$ cat config.mk
export PLATFORM = ihp-sg13g2
export DESIGN_NAME = decoder_scan_nto2n
export DESIGN_NICKNAME = d
export VERILOG_FILES = /design/src/rtl/decoder_pkg.sv /design/src/rtl/decoder_scan_nto2n_dwell_timer.sv /design/src/rtl/decoder_scan_nto2n.sv
export SDC_FILE = /design/constraint.sdc
export NUM_CORES = 1
export LEC_CHECK = 0
export ABC_AREA = 1
export BUFFER_PORTS_ARGS = -buffer_cell sg13g2_buf_1
export CAP_MARGIN = 20
export CELL_PAD_IN_SITES_DETAIL_PLACEMENT = 2
export CELL_PAD_IN_SITES_GLOBAL_PLACEMENT = 2
export CORE_MARGIN = 22
export CORE_UTILIZATION = 34
export DETAILED_ROUTE_END_ITERATION = 7
export PLACE_DENSITY = 0.77
export SLEW_MARGIN = 30
export SYNTH_ARGS = -nofsm -noshare
export SYNTH_HDL_FRONTEND = slang
export SYNTH_SLANG_ARGS = --single-unit
$ cat constraint.sdc
create_clock -name clk -period 1.3 [get_ports clk]
set_input_delay 0.26 -clock clk [delete_from_list [all_inputs] [get_ports clk]]
set_output_delay 0.26 -clock clk [all_outputs]
set_load 0.02 [all_outputs]
$ cat src/rtl/decoder_pkg.sv
// Shared types and helpers for the scanning one-hot decoder.
// Latency: none (package only).
// Backpressure: none (package only).
`timescale 1ns/1ps
package decoder_pkg;

    // Widest select the decoder supports; onehot() is sized for it.
    localparam int MAX_SEL_W = 6;

    // Controller state encoding, kept as plain constants for legacy tools.
    typedef logic [1:0] state_t;
    localparam state_t ST_IDLE       = 2'd0;
    localparam state_t ST_DECODE     = 2'd1;
    localparam state_t ST_SCAN_HOLD  = 2'd2;
    localparam state_t ST_SCAN_BLANK = 2'd3;

    // Scan direction encoding as seen on the dir input.
    localparam logic DIR_UP   = 1'b0;
    localparam logic DIR_DOWN = 1'b1;

    // One-hot of an index at the widest supported size; callers truncate.
    function automatic logic [(1 << MAX_SEL_W)-1:0] onehot(input logic [MAX_SEL_W-1:0] i);
        onehot    = '0;
        onehot[i] = 1'b1;
    endfunction

endpackage

$ cat src/rtl/decoder_scan_nto2n_dwell_timer.sv
// Loadable dwell down-counter; expire is high while one cycle of dwell remains.
// Latency: load takes effect on the next edge; expire is combinational from the count.
// Backpressure: none; tick is simply ignored once the count reaches zero.
`timescale 1ns/1ps
module dwell_timer #(
    parameter int DWELL_W = 8
) (
    input  logic               clk,
    input  logic               rst_n,
    input  logic               load,
    input  logic               tick,
    input  logic [DWELL_W-1:0] dwell,
    output logic               expire
);

    logic [DWELL_W-1:0] cnt;
    logic [DWELL_W-1:0] load_val;

    // A zero dwell behaves as a one-cycle hold.
    assign load_val = (dwell == '0) ? DWELL_W'(1) : dwell;

    // Reload has priority over counting down.
    always_ff @(posedge clk or negedge rst_n) begin
        if (!rst_n) begin
            cnt <= '0;
        end else if (load) begin
            cnt <= load_val;
        end else if (tick && (cnt != '0)) begin
            cnt <= cnt - DWELL_W'(1);
        end
    end

    assign expire = (cnt == DWELL_W'(1));

endmodule

$ cat src/rtl/decoder_scan_nto2n.sv
// Registered N-to-2^N one-hot decoder with auto-scan sequencer (optional DECODER_SCAN_BLANK_EN gap cycle).
// Latency: 1 cycle from sel/en/mode/load to d_out, idx and wrap.
// Backpressure: none; en=0 blanks outputs on the next edge, load beats dwell expiry.
`timescale 1ns/1ps
module decoder_scan_nto2n
    import decoder_pkg::*;
#(
    parameter int SEL_W   = 3,
    parameter int DWELL_W = 8
) (
    input  logic                    clk,
    input  logic                    rst_n,
    input  logic                    en,
    input  logic                    mode,
    input  logic [SEL_W-1:0]        sel,
    input  logic                    load,
    input  logic                    dir,
    input  logic [DWELL_W-1:0]      dwell,
    output logic [(1 << SEL_W)-1:0] d_out,
    output logic [SEL_W-1:0]        idx,
    output logic                    wrap
);

    localparam int NOUT = 1 << SEL_W;

    state_t           state_q;
    state_t           state_d;
    logic [SEL_W-1:0] idx_d;
    logic [SEL_W-1:0] idx_step;
    logic             wrap_d;
    logic             wrap_step;
    logic             drive_d;
    logic [NOUT-1:0]  d_out_d;
    logic             dir_q;
    logic             tmr_load;
    logic             tmr_tick;
    logic             tmr_expire;

    dwell_timer #(.DWELL_W(DWELL_W)) u_timer (
        .clk    (clk),
        .rst_n  (rst_n),
        .load   (tmr_load),
        .tick   (tmr_tick),
        .dwell  (dwell),
        .expire (tmr_expire)
    );

    // Next scan index uses the direction latched at the last reload; the
    // natural SEL_W-bit overflow gives the modulo-2^N wrap.
    always_comb begin
        idx_step  = (dir_q == DIR_DOWN) ? idx - SEL_W'(1) : idx + SEL_W'(1);
        wrap_step = (dir_q == DIR_UP) ? (&idx) : (idx == '0);
    end

    // Controller: en gates everything, then mode, then load, then dwell expiry.
    always_comb begin
        state_d  = state_q;
        idx_d    = idx;
        wrap_d   = 1'b0;
        drive_d  = 1'b0;
        tmr_load = 1'b0;
        tmr_tick = 1'b0;
        if (!en) begin
            state_d = ST_IDLE;
        end else if (!mode) begin
            state_d = ST_DECODE;
            idx_d   = sel;
            drive_d = 1'b1;
        end else if (load || (state_q == ST_IDLE) || (state_q == ST_DECODE)) begin
            // Scan entry and explicit load both restart at sel with a fresh dwell.
            state_d  = ST_SCAN_HOLD;
            idx_d    = sel;
            drive_d  = 1'b1;
            tmr_load = 1'b1;
        end else begin
            case (state_q)
                ST_SCAN_HOLD: begin
                    drive_d = 1'b1;
                    if (tmr_expire) begin
`ifdef DECODER_SCAN_BLANK_EN
                        // Break before make: one dark cycle before the next index.
                        state_d = ST_SCAN_BLANK;
                        drive_d = 1'b0;
`else
                        idx_d    = idx_step;
                        wrap_d   = wrap_step;
                        tmr_load = 1'b1;
`endif
                    end else begin
                        tmr_tick = 1'b1;
                    end
                end
                ST_SCAN_BLANK: begin
`ifdef DECODER_SCAN_BLANK_EN
                    state_d  = ST_SCAN_HOLD;
                    idx_d    = idx_step;
                    wrap_d   = wrap_step;
                    drive_d  = 1'b1;
                    tmr_load = 1'b1;
`else
                    // Not reachable in this build; fall back to a safe state.
                    state_d = ST_IDLE;
`endif
                end
                default: state_d = ST_IDLE;
            endcase
        end
        d_out_d = drive_d ? NOUT'(onehot(MAX_SEL_W'(idx_d))) : '0;
    end

    // Register outputs so d_out is glitch-free and exactly one-hot or zero.
    always_ff @(posedge clk or negedge rst_n) begin
        if (!rst_n) begin
            state_q <= ST_IDLE;
            idx     <= '0;
            wrap    <= 1'b0;
            d_out   <= '0;
            dir_q   <= DIR_UP;
        end else begin
            state_q <= state_d;
            idx     <= idx_d;
            wrap    <= wrap_d;
            d_out   <= d_out_d;
            if (tmr_load) begin
                dir_q <= dir;
            end
        end
    end

endmodule

* After elaboration in Yosys (flattened, before gate mapping) *
Cells that the tools add are included.

word-level totals
  register bits = 23
  bits of input ports = 17
  output and inout bits = 12
  word-level logic and storage cells = 61

operators by class
  $add $sub $neg = 3
  magnitude comparators = 2
  equality and inequality tests = 4
  mux-type cells = 36
  reductions and logical operators = 10

operators by type and width
  operator                                                                              number
  8-bit 2-to-1 mux                                                                      4
  1-bit 2-to-1 mux                                                                      21
  3-bit 2-to-1 mux                                                                      6
  8-bit by 1-bit equality test with 1-bit output (second input constant)                1
  8-bit zero test                                                                       1
  2-bit 2-to-1 mux                                                                      4
  8-bit nonzero test                                                                    1
  8-bit by 1-bit subtractor with 8-bit output (second input constant)                   1
  3-bit by 7-bit < comparator with 1-bit output (second input constant)                 1
  4-bit != test (second input constant)                                                 1
  3-bit by 1-bit adder with 3-bit output (second input constant)                        1
  1-bit demux with 3-bit select                                                         1
  3-bit by 1-bit greater-or-equal comparator with 1-bit output (second input constant)  1
  3-bit zero test                                                                       1
  3-bit AND reduction                                                                   1
  3-bit by 1-bit subtractor with 3-bit output (second input constant)                   1
  2-bit by 1-bit equality test with 1-bit output (second input constant)                1
  2-bit equality test (second input constant)                                           1
  1-bit logical AND                                                                     2
  2-bit zero test                                                                       1
  1-bit logical OR                                                                      2
  2-bit nonzero test                                                                    1

* Depth between registers and ports, before layout *
Gate-level depths: netlist (run 1).

  word-level depth = 12
  mapped depth = 11
  depth with buffers taken out = 11

* Hierarchy *
A second synthesis (run 1) with hierarchy kept.

unflattened totals
  cells, all modules = 166
  area, all modules = 2342.4 um^2

modules (own cells, without submodules)
  module              instances  cells each  area each (um^2)  sequential area each (um^2)
  decoder_scan_nto2n  1          82          1319.1            734.8
  dwell_timer         1          84          1023.3            391.9

* Worst setup path before layout (run 1) *
No wires, ideal clock.

  kind = input to register
  start = in load
  end = reg u_timer.cnt[6]
  arrival = 0.958 ns
  data required time = 1.179 ns
  path slack = 0.221 ns
  stages on the path = 9
  buffers on the path = 0
  cells stage by stage = nor2_2 inv_1 nor2_2 inv_2 nor3_2 nor2_2 a21oi_2 nor2_1 a21oi_2

on the way
  cells in the longest elaborated chain, start to end = 7

ends and longest elaborated chain
  item                                RTL line                              text
  from (decl)                         decoder_scan_nto2n.sv:16              input logic load,
  1-bit logical OR (*) (2 in series)  decoder_scan_nto2n.sv:69              end else if (load || (state_q == ST_IDLE) || (state_q == ST_DECODE)) begin
  1-bit 2-to-1 mux                    decoder_scan_nto2n.sv:69
  1-bit 2-to-1 mux                    decoder_scan_nto2n.sv:65              end else if (!mode) begin
  1-bit 2-to-1 mux                    decoder_scan_nto2n.sv:63              if (!en) begin
  1-bit logical AND                   decoder_scan_nto2n_dwell_timer.sv:28  end else if (tick && (cnt != '0)) begin
  2-bit nonzero test (no line)        --
  to (signal assigned)                decoder_scan_nto2n_dwell_timer.sv:27  cnt <= load_val;
  to (signal assigned)                decoder_scan_nto2n_dwell_timer.sv:29  cnt <= cnt - DWELL_W'(1);
  to (decl)                           decoder_scan_nto2n_dwell_timer.sv:16  logic [DWELL_W-1:0] cnt;

Mark *: on every way between the ends. The rest lies on a longest branch, timed or not.
A chain may end at the register's enable or synchronous reset.

* Final worst setup path (run 1) *
  start = reg u_timer.cnt[1]
  end = reg d_out[2]

on the way
  cells in the longest elaborated chain, start to end = 11

ends and longest elaborated chain
  item                                                                                                                                                 RTL line                              text
  8-bit by 1-bit equality test with 1-bit output (*)                                                                                                   decoder_scan_nto2n_dwell_timer.sv:33  assign expire = (cnt == DWELL_W'(1));
  3-bit 2-to-1 mux (*)                                                                                                                                 decoder_scan_nto2n.sv:79              if (tmr_expire) begin
  3-bit 2-to-1 mux (*)                                                                                                                                 decoder_scan_nto2n.sv:76              case (state_q)
  3-bit 2-to-1 mux (*)                                                                                                                                 decoder_scan_nto2n.sv:69
  3-bit 2-to-1 mux (*)                                                                                                                                 decoder_scan_nto2n.sv:65
  3-bit 2-to-1 mux (*)                                                                                                                                 decoder_scan_nto2n.sv:63
  named net idx_d[2]                                                                                                                                   decoder_scan_nto2n.sv:28              logic [SEL_W-1:0] idx_d;
  3-bit by 7-bit < comparator with 1-bit output (not written as such) or 3-bit by 1-bit greater-or-equal comparator with 1-bit output (tied branches)  decoder_pkg.sv:24                     onehot[i] = 1'b1;
  1-bit logical AND (not written as such)                                                                                                              decoder_pkg.sv:24
  1-bit 2-to-1 mux (not written as such)                                                                                                               decoder_pkg.sv:24
  1-bit demux with 3-bit select (*)                                                                                                                    decoder_pkg.sv:24
  8-bit 2-to-1 mux (*)                                                                                                                                 decoder_scan_nto2n.sv:108             d_out_d = drive_d ? NOUT'(onehot(MAX_SEL_W'(idx_d))) : '0;
  named net d_out_d[2]                                                                                                                                 decoder_scan_nto2n.sv:33              logic [NOUT-1:0] d_out_d;
  to (signal assigned)                                                                                                                                 decoder_scan_nto2n.sv:123             d_out <= d_out_d;
  to (decl)                                                                                                                                            decoder_scan_nto2n.sv:19              output logic [(1 << SEL_W)-1:0] d_out,

Mark *: on every way through the listed nets, which the timed path passes. The rest lies on a longest branch.

==> results of run 1 <==
-- cell families after synthesis --
| group | count (synthesis) |
|---|---|
| AO/OA/AOI/OAI | 27 |
| flip-flops | 23 |
| buffers and inverters | 23 |
| XOR/XNOR | 4 |
| AND/OR/NAND/NOR | 69 |
-- metrics by stage --
step                      total power [mW]  TNS [ps]  hold slack, ps
after CTS                             1.62         0             203
after floorplan                       1.22         0             285
final                                 1.61         0             211
after global routing                  1.68     -8.99             207
after global placement                1.30         0             303
after detailed placement              1.31         0             312
-- state kept, by name (all words and copies together) (netlist names) --
register and flops:
wrap 1, d_out 8, state_q 2, dir_q 1
u_timer.cnt 8, idx 3
-- how the worst max path moves through the flow --
stage | startpoint | to | slack (ps) | depth (start not counted)
5_1_grt | u_timer.cnt[5]$_DFFE_PN0P_ | d_out[4]$_DFF_PN0_ | -5 | 12
3_5_place_dp | u_timer.cnt[4]$_DFFE_PN0P_ | d_out[2]$_DFF_PN0_ | 3 | 10
6_report | u_timer.cnt[1]$_DFFE_PN0P_ | d_out[2]$_DFF_PN0_ | 100 | 10
2_1_floorplan | load | u_timer.cnt[6]$_DFFE_PN0P_ | 220 | 9
3_3_place_gp | mode | u_timer.cnt[0]$_DFFE_PN0P_ | 100 | 9
4_1_cts | u_timer.cnt[4]$_DFFE_PN0P_ | d_out[2]$_DFF_PN0_ | 0.07 | 10
-- what timing repair did --
action,in CTS,in global routing
hold endpoints to repair,0,0
setup buffers,0,4
resized for setup,0,6
setup endpoints to repair,0,9
-- routing by layer --
metal   routed length, um  GRT usage, %  vias up  part of all wire [%]
Metal1                  -             -      596                     -
Metal2               3030          13.0      501                    60
Metal5                  0             0        -                     0
Metal4                 17             0        0                  0.34
Metal3               2030          7.03        2                    40
-- Yosys cell counts (all sizes together) --
cell / instances
inv: 22
nor3: 6
nand3: 9
nor2b: 6
and2: 1
o21ai: 9
dfrbpq: 23
nor4: 2
xnor2: 4
nand4: 1
a22oi: 5
a21o: 3
nor2: 14
nand2b: 2
nand2: 28
buf: 1
a21oi: 10
-- power groups by stage --
stage / logic, mW / registers, mW / clock network, mW
finish: 0.230 / 1.08 / 0.303
CTS: 0.227 / 1.07 / 0.318
detailed placement: 0.224 / 1.09 / 0
global placement: 0.214 / 1.08 / 0
global route: 0.257 / 1.08 / 0.346
floorplan: 0.130 / 1.09 / 0
-- layout make-up --
| cell class | instances | share of cell area [%] |
|---|---|---|
| clock buffers | 5 | 2.76 |
| repair buffers | 44 | 12.4 |
| multi-input cells | 100 | 36.8 |
| clock inverters | 1 | 0.207 |
| inverters | 22 | 4.90 |
| flip-flops and latches | 23 | 42.9 |
-- worst register-to-register path: cells and delay by family, from the launching register on --
family	cells	stage delay (ps)
AND/OR/NAND/NOR	9	790
flip-flops	1	190
buffers and inverters	1	90
==> impl_metrics.tcl, run 1 <==
set metrics [dict create \
    holdCritStartpoint "mode" \
    crit_chain "nor2_1 -> nand2_2 -> buf_1 -> nor3_2 -> nand3_1 -> nand2_1 -> nand2_1 -> nand2_1 -> nand2_2 -> nor3_1" \
    clock-sinks 23 \
    drt_iter0_drc 32 \
    hold_class "input port to flip-flop" \
    syn_area_um2 2230 \
    first_pass_iters 4 \
    power.leakage_nw 238 \
    finalCoreUtilization_pct 41.1 \
    path_delay_family "simple AND/OR/NAND/NOR gates" \
    dp_cells 186 \
    cts-hold-fix-buffers 0 \
    peakVddDrop_mv 6.95 \
    antenna_found_initial 0 \
    synth_comb_area_leader "simple AND/OR/NAND/NOR gates" \
    synthTopCellsByArea "dfrbpq_1 51%, nand2_1 8.1%, inv_1 4.6%" \
    path_class "flip-flop to flip-flop" \
    final-setup-viol-count 0 \
    seq_power_share_pct 66.9 \
    yosysSeqAreaShare_pct 50.6 \
    clock_path_buffers 2 \
    place.gp.congestion 0.524 \
    antennaDiodeCount 0 \
    wl_per_cell_um 26.0 \
    rsz0062_at_grt "true" \
    fillers 453 \
    grt_max_degree 9 \
    synth_seq_cells 23 \
    mostFrequentLayoutCells "43 x buf_1, 22 x nand2_1, 22 x dfrbpq_1" \
    clkPwrFrac_pct 18.8 \
    r2r_start "u_timer.cnt[1]$_DFFE_PN0P_" \
    cts_tree "built" \
    p_switching_uw 336 \
    setup_ws_ps 97.3 \
    register_area_um2 1130 \
    final_common_cell "buf_1" \
    fin_crit_ps 1200 \
    synth_top_area_share_pct 50.6 \
    port_buffers 28 \
    overflow 0 \
    synth_top_area_cell "dfrbpq_1" \
    row_count 21 \
    vias 1099 \
    place_area_um2 2510 \
    clk_latency_ps 190 \
    synth_compound_area_share_pct 13.1 \
    worstMarginPinSlew_ps 256 \
    nWellTaps 0 \
    die-area_um2 15600 \
    cts_buffers 5 \
    synth-simple-area-share_pct 26.9 \
    drive_gt1_share_pct 15.4 \
    crit_path_end_kind "flip-flop" \
    cpPeakStageDelay_ps 190 \
    pre_cts_slack_ps 2.98 \
    synthXorXnorAreaFrac_pct 2.61 \
    io_pins 29 \
    fanout_violations 0 \
    die_h_um 125 \
    p_int_mw 1.27 \
    r2r_setup_slack_ps 100 \
    crit_slowest_cell "dfrbpq_1" \
    timing.fmax_ghz 0.831 \
    root_buffer "buf_4" \
    cp_common_cell "nand2_1" \
    vias_per_cell 5.64 \
    clk_pin_slew_ps 50 \
    holdPathStages 2 \
    combPwrFrac_pct 14.3 \
    ant_nets 0 \
    switching_share_pct 20.9 \
    fin_cells 195 \
    power.density_nw_per_um2 612 \
    worstRegToRegCells 10 \
    grt_pass1_vias 1215 \
    synth.distinct_cells 24 \
    critPathMaxFanout 7 \
    required_ps 1340 \
    synthCells 146 \
    r2r_end "d_out[2]$_DFF_PN0_" \
    grt.total_usage_pct 4.81 \
    drc 0 \
    htreeDepth 2 \
    grt_pass1_wl_mm 8.05 \
    hold_violations 0 \
    syn_to_final_growth_pct 18.0 \
    multi_input_area_um2 967 \
    start_util_pct 34.8 \
    slew_headroom_pct 89.8 \
    startpoint_type "flip-flop" \
    arrival_ps 1250 \
    critPathBufInv 1 \
    core-area_um2 6400 \
    fin_area_um2 2630 \
    dieWidth_um 125 \
    fin_nets 213 \
    dp_hpwl_mm 4.24 \
    avgSynthCellArea_um2 15.3 \
    finalWirelength_mm 5.07 \
    synth_mux_area_share_pct 0 \
    outcome "finished clean" \
    syn_nets 163 \
    min_period_over_period_pct 92.5 \
    finalMaxSlewViolations 0 \
    fin_skew_ps 5.35 \
    max_cap_viol_count 0 \
    min_to "state_q[0]$_DFFE_PN0P_" \
    yosysWarningCount 1 \
]
Power figures use the tool's default switching activity.
==> inputs of run 2 (changes only) <==
CORE_UTILIZATION = 31   (was 34)
PLACE_DENSITY = not set   (was 0.77)
PLACE_DENSITY_LB_ADDON = 0.1   (was not set)
clock period = 1 ns   (was 1.3 ns; I/O delays follow)
==> impl_metrics.tcl, run 2 (same netlist as run 1, synthesis figures left out) <==
set metrics [dict create \
    grtUsagemetal2_pct 15.3 \
    clock-sinks 23 \
    critPathMaxFanout 4 \
    min_period_over_period_pct 127 \
    ant_nets 0 \
    holdWs_ps 169 \
    clkPwrFrac_pct 19.2 \
    port_buffers 28 \
    syn_to_final_growth_pct 42.3 \
    max_cap_viol_count 0 \
    grt_use_metal4_pct 0 \
    mostFrequentLayoutCells "80 x buf_1, 18 x dfrbpq_1, 16 x inv_1" \
    place_area_um2 2810 \
    io_pins 29 \
    arrival_ps 1330 \
    fanout_violations 0 \
    die-area_um2 16600 \
    drive_gt1_share_pct 29.4 \
    antenna_found_initial 0 \
    vias_per_cell 5.35 \
    drt_iter0_drc 48 \
    row_count 22 \
    power.leakage_nw 249 \
    switching_share_pct 22.8 \
    worstMarginPinSlew_ps 184 \
    clk_pin_slew_ps 50 \
    cts_buffers 5 \
    combPwrFrac_pct 19.7 \
    p_total_mw 2.29 \
    timing.fmax_ghz 0.785 \
    seq_power_share_pct 61.0 \
    antennaDiodeCount 0 \
    p_switching_uw 522 \
    wl_per_cell_um 25.0 \
    rsz0062_at_grt "true" \
    top_regs "d_out: 8 flops, u_timer.cnt: 8 flops, idx: 3 flops" \
    multi_input_area_um2 1050 \
    tns_ps -4130 \
    clock_path_buffers 2 \
    peakVddDrop_mv 7.97 \
    finalMaxSlewViolations 0 \
    htreeDepth 2 \
    final_common_cell "buf_1" \
    first_pass_iters 4 \
    grt_pass1_wl_mm 9.58 \
    fin_nets 264 \
    grt.total_usage_pct 5.33 \
    overflow 0 \
    fin_skew_ps 6.56 \
    clk_latency_ps 200 \
    core-area_um2 7030 \
    grtUsagemetal3_pct 7.10 \
    drc 0 \
    path_class "flip-flop to flip-flop" \
    cts-hold-fix-buffers 0 \
    slew_headroom_pct 92.7 \
    dieWidth_um 129 \
    fin_crit_ps 1270 \
    nWellTaps 0 \
    required_ps 1060 \
    place.gp.congestion 0.499 \
    hold_class "input port to flip-flop" \
    grt_max_degree 9 \
    fillers 495 \
    root_buffer "buf_4" \
    crit_path_end_kind "flip-flop" \
    grt_pass1_vias 1425 \
    setup_ws_ps -274 \
    hold_violations 0 \
    die_h_um 129 \
    final-setup-viol-count 20 \
    dp_hpwl_mm 4.99 \
    startpoint_type "flip-flop" \
    violations "negative setup slack" \
    vias 1326 \
    cts_tree "built" \
    finalWirelength_mm 6.19 \
    register_area_um2 1140 \
    power.density_nw_per_um2 722 \
    fin_area_um2 3170 \
    fin_cells 248 \
    start_util_pct 31.7 \
    p_int_mw 1.77 \
    dp_cells 223 \
    grt_busiest_layer "Metal2" \
    outcome "complete, but fails checks" \
]
run 2: cell count changes in the layout (fill, tap and decap cells not counted), sizes merged:
| cell | change |
|---|---|
| buf | +53 |
run 2: worst max-delay path, stage by stage, from the launching register on:
cell and delay [ps]:
dfrbpq_2 200, nor2_2 70, nand2_2 60, buf_1 80
nor2_2 80, nand2_2 100, nand2_2 50, nand3_1 120
a21oi_2 160, inv_2 90, nor3_1 110
run 2: worst paths after layout:
check | from | end | slack [ps] | cells after the start
worst max-delay path | u_timer.cnt[6]$_DFFE_PN0P_ | d_out[0]$_DFF_PN0_ | -270 | 10
worst min-delay path | dir | dir_q$_DFFE_PN0P_ | 170 | 3
worst max register to register | u_timer.cnt[6]$_DFFE_PN0P_ | d_out[0]$_DFF_PN0_ | -270 | 10
worst min register to register | idx[2]$_DFF_PN0_ | wrap$_DFF_PN0_ | 390 | 2
max in group asynchronous | rst_n | d_out[7]$_DFF_PN0_ | 500 | 2
min in group asynchronous | rst_n | idx[0]$_DFF_PN0_ | 270 | 1
run 2: cell type report:
type / instances / share of cell area, %
repair buffers: 95 / 23.8
multi-input cells: 100 / 33.1
clock buffers: 7 / 2.75
flip-flops and latches: 23 / 35.8
clock inverters: 1 / 0.172
inverters: 22 / 4.29
run 2: power by group through the flow:
stage               Clock, mW  Sequential [mW]  Combinational, mW
floorplan                   0             1.43              0.178
global placement            0             1.41              0.368
detailed placement          0             1.41              0.389
CTS                     0.452             1.40              0.427
global route            0.490             1.40              0.498
finish                  0.440             1.40              0.452
run 2: per-stage QoR:
step / utilization [%] / setup WS (ps)
final: 45.1 / -274
after global routing: 45.1 / -331
after CTS: 43.4 / -209
after detailed placement: 40.0 / -253
after global placement: 40.0 / -137
after floorplan: - / -8.81
run 2: metal layers:
| layer | vias up | wire (um) |
|---|---|---|
| Metal1 | 704 | - |
| Metal2 | 616 | 3880 |
| Metal5 | - | 0 |
| Metal4 | 0 | 31 |
| Metal3 | 6 | 2280 |
run 2: repair_timing:
| action | in CTS | in global routing |
|---|---|---|
| pin swaps | 15 | 15 |
| setup buffers | 11 | 9 |
| resized for setup | 20 | 14 |
| hold endpoints to repair | 0 | 0 |
| endpoints found under the setup margin | 20 | 20 |
==> inputs of run 3 (changes only) <==
CORE_UTILIZATION = 34   (was 31)
MAX_ROUTING_LAYER = Metal4   (was not set)
clock period = 1.34 ns   (was 1 ns; I/O delays follow)
==> impl_metrics.tcl, run 3 (same netlist as run 1, synthesis figures left out) <==
set metrics [dict create \
    outcome "finished clean" \
    hold_class "input port to flip-flop" \
    peakVddDrop_mv 2.93 \
    clk_pin_slew_ps 50 \
    path_class "flip-flop to flip-flop" \
    crit_path_end_kind "flip-flop" \
    mostFrequentLayoutCells "41 x buf_1, 25 x nand2_1, 22 x dfrbpq_1" \
    place_area_um2 2490 \
    rsz0062_at_grt "false" \
    max_cap_viol_count 0 \
    min_to "state_q[0]$_DFFE_PN0P_" \
    cts_buffers 5 \
    min_period_over_period_pct 89.0 \
    nWellTaps 0 \
    clock_path_buffers 2 \
    arrival_ps 1250 \
    row_count 21 \
    fanout_violations 0 \
    worstMarginPinSlew_ps 255 \
    drt_iter0_drc 47 \
    timing.fmax_ghz 0.839 \
    critPathMaxFanout 4 \
    core-area_um2 6400 \
    grt_max_degree 9 \
    grt_pass1_wl_mm 8.17 \
    holdPathStages 2 \
    antennaDiodeCount 0 \
    drc 0 \
    dieWidth_um 125 \
    power.density_nw_per_um2 601 \
    fin_crit_ps 1190 \
    crit_slowest_cell "dfrbpq_2" \
    cts-hold-fix-buffers 0 \
    die-area_um2 15600 \
    final-setup-viol-count 0 \
    clock-sinks 23 \
    antenna_found_initial 0 \
    htreeDepth 2 \
    hold_violations 0 \
    wl_per_cell_um 27.3 \
    syn_to_final_growth_pct 16.5 \
    cts_tree "built" \
    crit_chain "nor2_1 -> nand2_1 -> nor2_2 -> nand2_2 -> nand2_1 -> nand3_1 -> a21oi_2 -> inv_2 -> nor3_1" \
    first_pass_iters 4 \
    clk_latency_ps 190 \
    fin_area_um2 2600 \
    overflow 0 \
    dp_hpwl_mm 4.24 \
    drive_gt1_share_pct 14.0 \
    r2r_end "d_out[1]$_DFF_PN0_" \
    start_util_pct 34.8 \
    startpoint_type "flip-flop" \
    required_ps 1390 \
    die_h_um 125 \
    place.gp.congestion 0.626 \
    holdCritStartpoint "mode" \
    fin_nets 211 \
    finalMaxSlewViolations 0 \
    fin_skew_ps 5.67 \
    grt.total_usage_pct 6.66 \
    tns_ps 0 \
    finalCoreUtilization_pct 40.6 \
    finalWirelength_mm 5.27 \
    worstRegToRegCells 9 \
    vias 1102 \
    root_buffer "buf_4" \
    vias_per_cell 5.71 \
    cpPeakStageDelay_ps 210 \
    r2r_setup_slack_ps 150 \
    fin_cells 193 \
    grt_pass1_vias 1218 \
    cp_common_cell "nand2_1" \
    holdWs_ps 218 \
    final_common_cell "buf_1" \
    dp_cells 184 \
    slew_headroom_pct 89.8 \
    power.leakage_nw 238 \
    ant_nets 0 \
    r2r_start "u_timer.cnt[4]$_DFFE_PN0P_" \
    port_buffers 28 \
    top_regs "d_out: 8 flops, u_timer.cnt: 8 flops, idx: 3 flops" \
    io_pins 29 \
]
-- run 3: worst max path at each step --
stage | cells past startpoint | end | slack, ps | start
floorplan | 9 | u_timer.cnt[6]$_DFFE_PN0P_ | 250 | load
CTS | 8 | u_timer.cnt[6]$_DFFE_PN0P_ | 60 | u_timer.cnt[5]$_DFFE_PN0P_
global route | 8 | d_out[1]$_DFF_PN0_ | 8 | u_timer.cnt[0]$_DFFE_PN0P_
global placement | 8 | u_timer.cnt[6]$_DFFE_PN0P_ | 100 | u_timer.cnt[4]$_DFFE_PN0P_
detailed placement | 10 | u_timer.cnt[5]$_DFFE_PN0P_ | 20 | load
finish | 9 | d_out[1]$_DFF_PN0_ | 150 | u_timer.cnt[4]$_DFFE_PN0P_
-- run 3: layer usage --
metal | global-route usage (%) | up-vias | wire length, um | part of all wire (%)
Metal1 | - | 588 | - | -
Metal5 | - | - | 0 | 0
Metal3 | 7.34 | 10 | 2190 | 42
Metal2 | 12.4 | 504 | 3040 | 58
Metal4 | 0 | 0 | 39 | 0.74
-- run 3: critical path, delay by kind of cell (launching register included) --
kind | cells | cell delay (ps)
buffers and inverters | 1 | 70
DFF | 1 | 210
AOI/OAI and AO/OA | 1 | 140
and+or+nand+nor | 7 | 650
-- run 3: timing repair --
| action | in CTS | in global routing |
|---|---|---|
| endpoints found under the setup margin | 0 | 5 |
| gates resized for setup | 0 | 4 |
| setup buffers | 0 | 3 |
-- run 3: power by group --
group	switching, mW	total, mW	internal [mW]
sequential	0.0393	1.05	1.01
combinational	0.132	0.214	0.0819
clock	0.158	0.298	0.140
total	0.329	1.56	1.23
-- run 3: cell type report --
type | instances | area [um2]
Clock buffer | 5 | 72.6
Clock inverter | 1 | 5.44
Fill cell | 467 | 3800
Inverter | 22 | 131
Multi-Input combinational cell | 100 | 953
Sequential cell | 23 | 1130
Timing Repair Buffer | 42 | 307
-- run 3: through the flow --
stage,power (mW),worst slack [ps]
2_1_floorplan,1.18,253
3_3_place_gp,1.26,104
3_5_place_dp,1.27,18.2
4_1_cts,1.57,64.2
5_1_grt,1.63,7.78
6_report,1.56,148
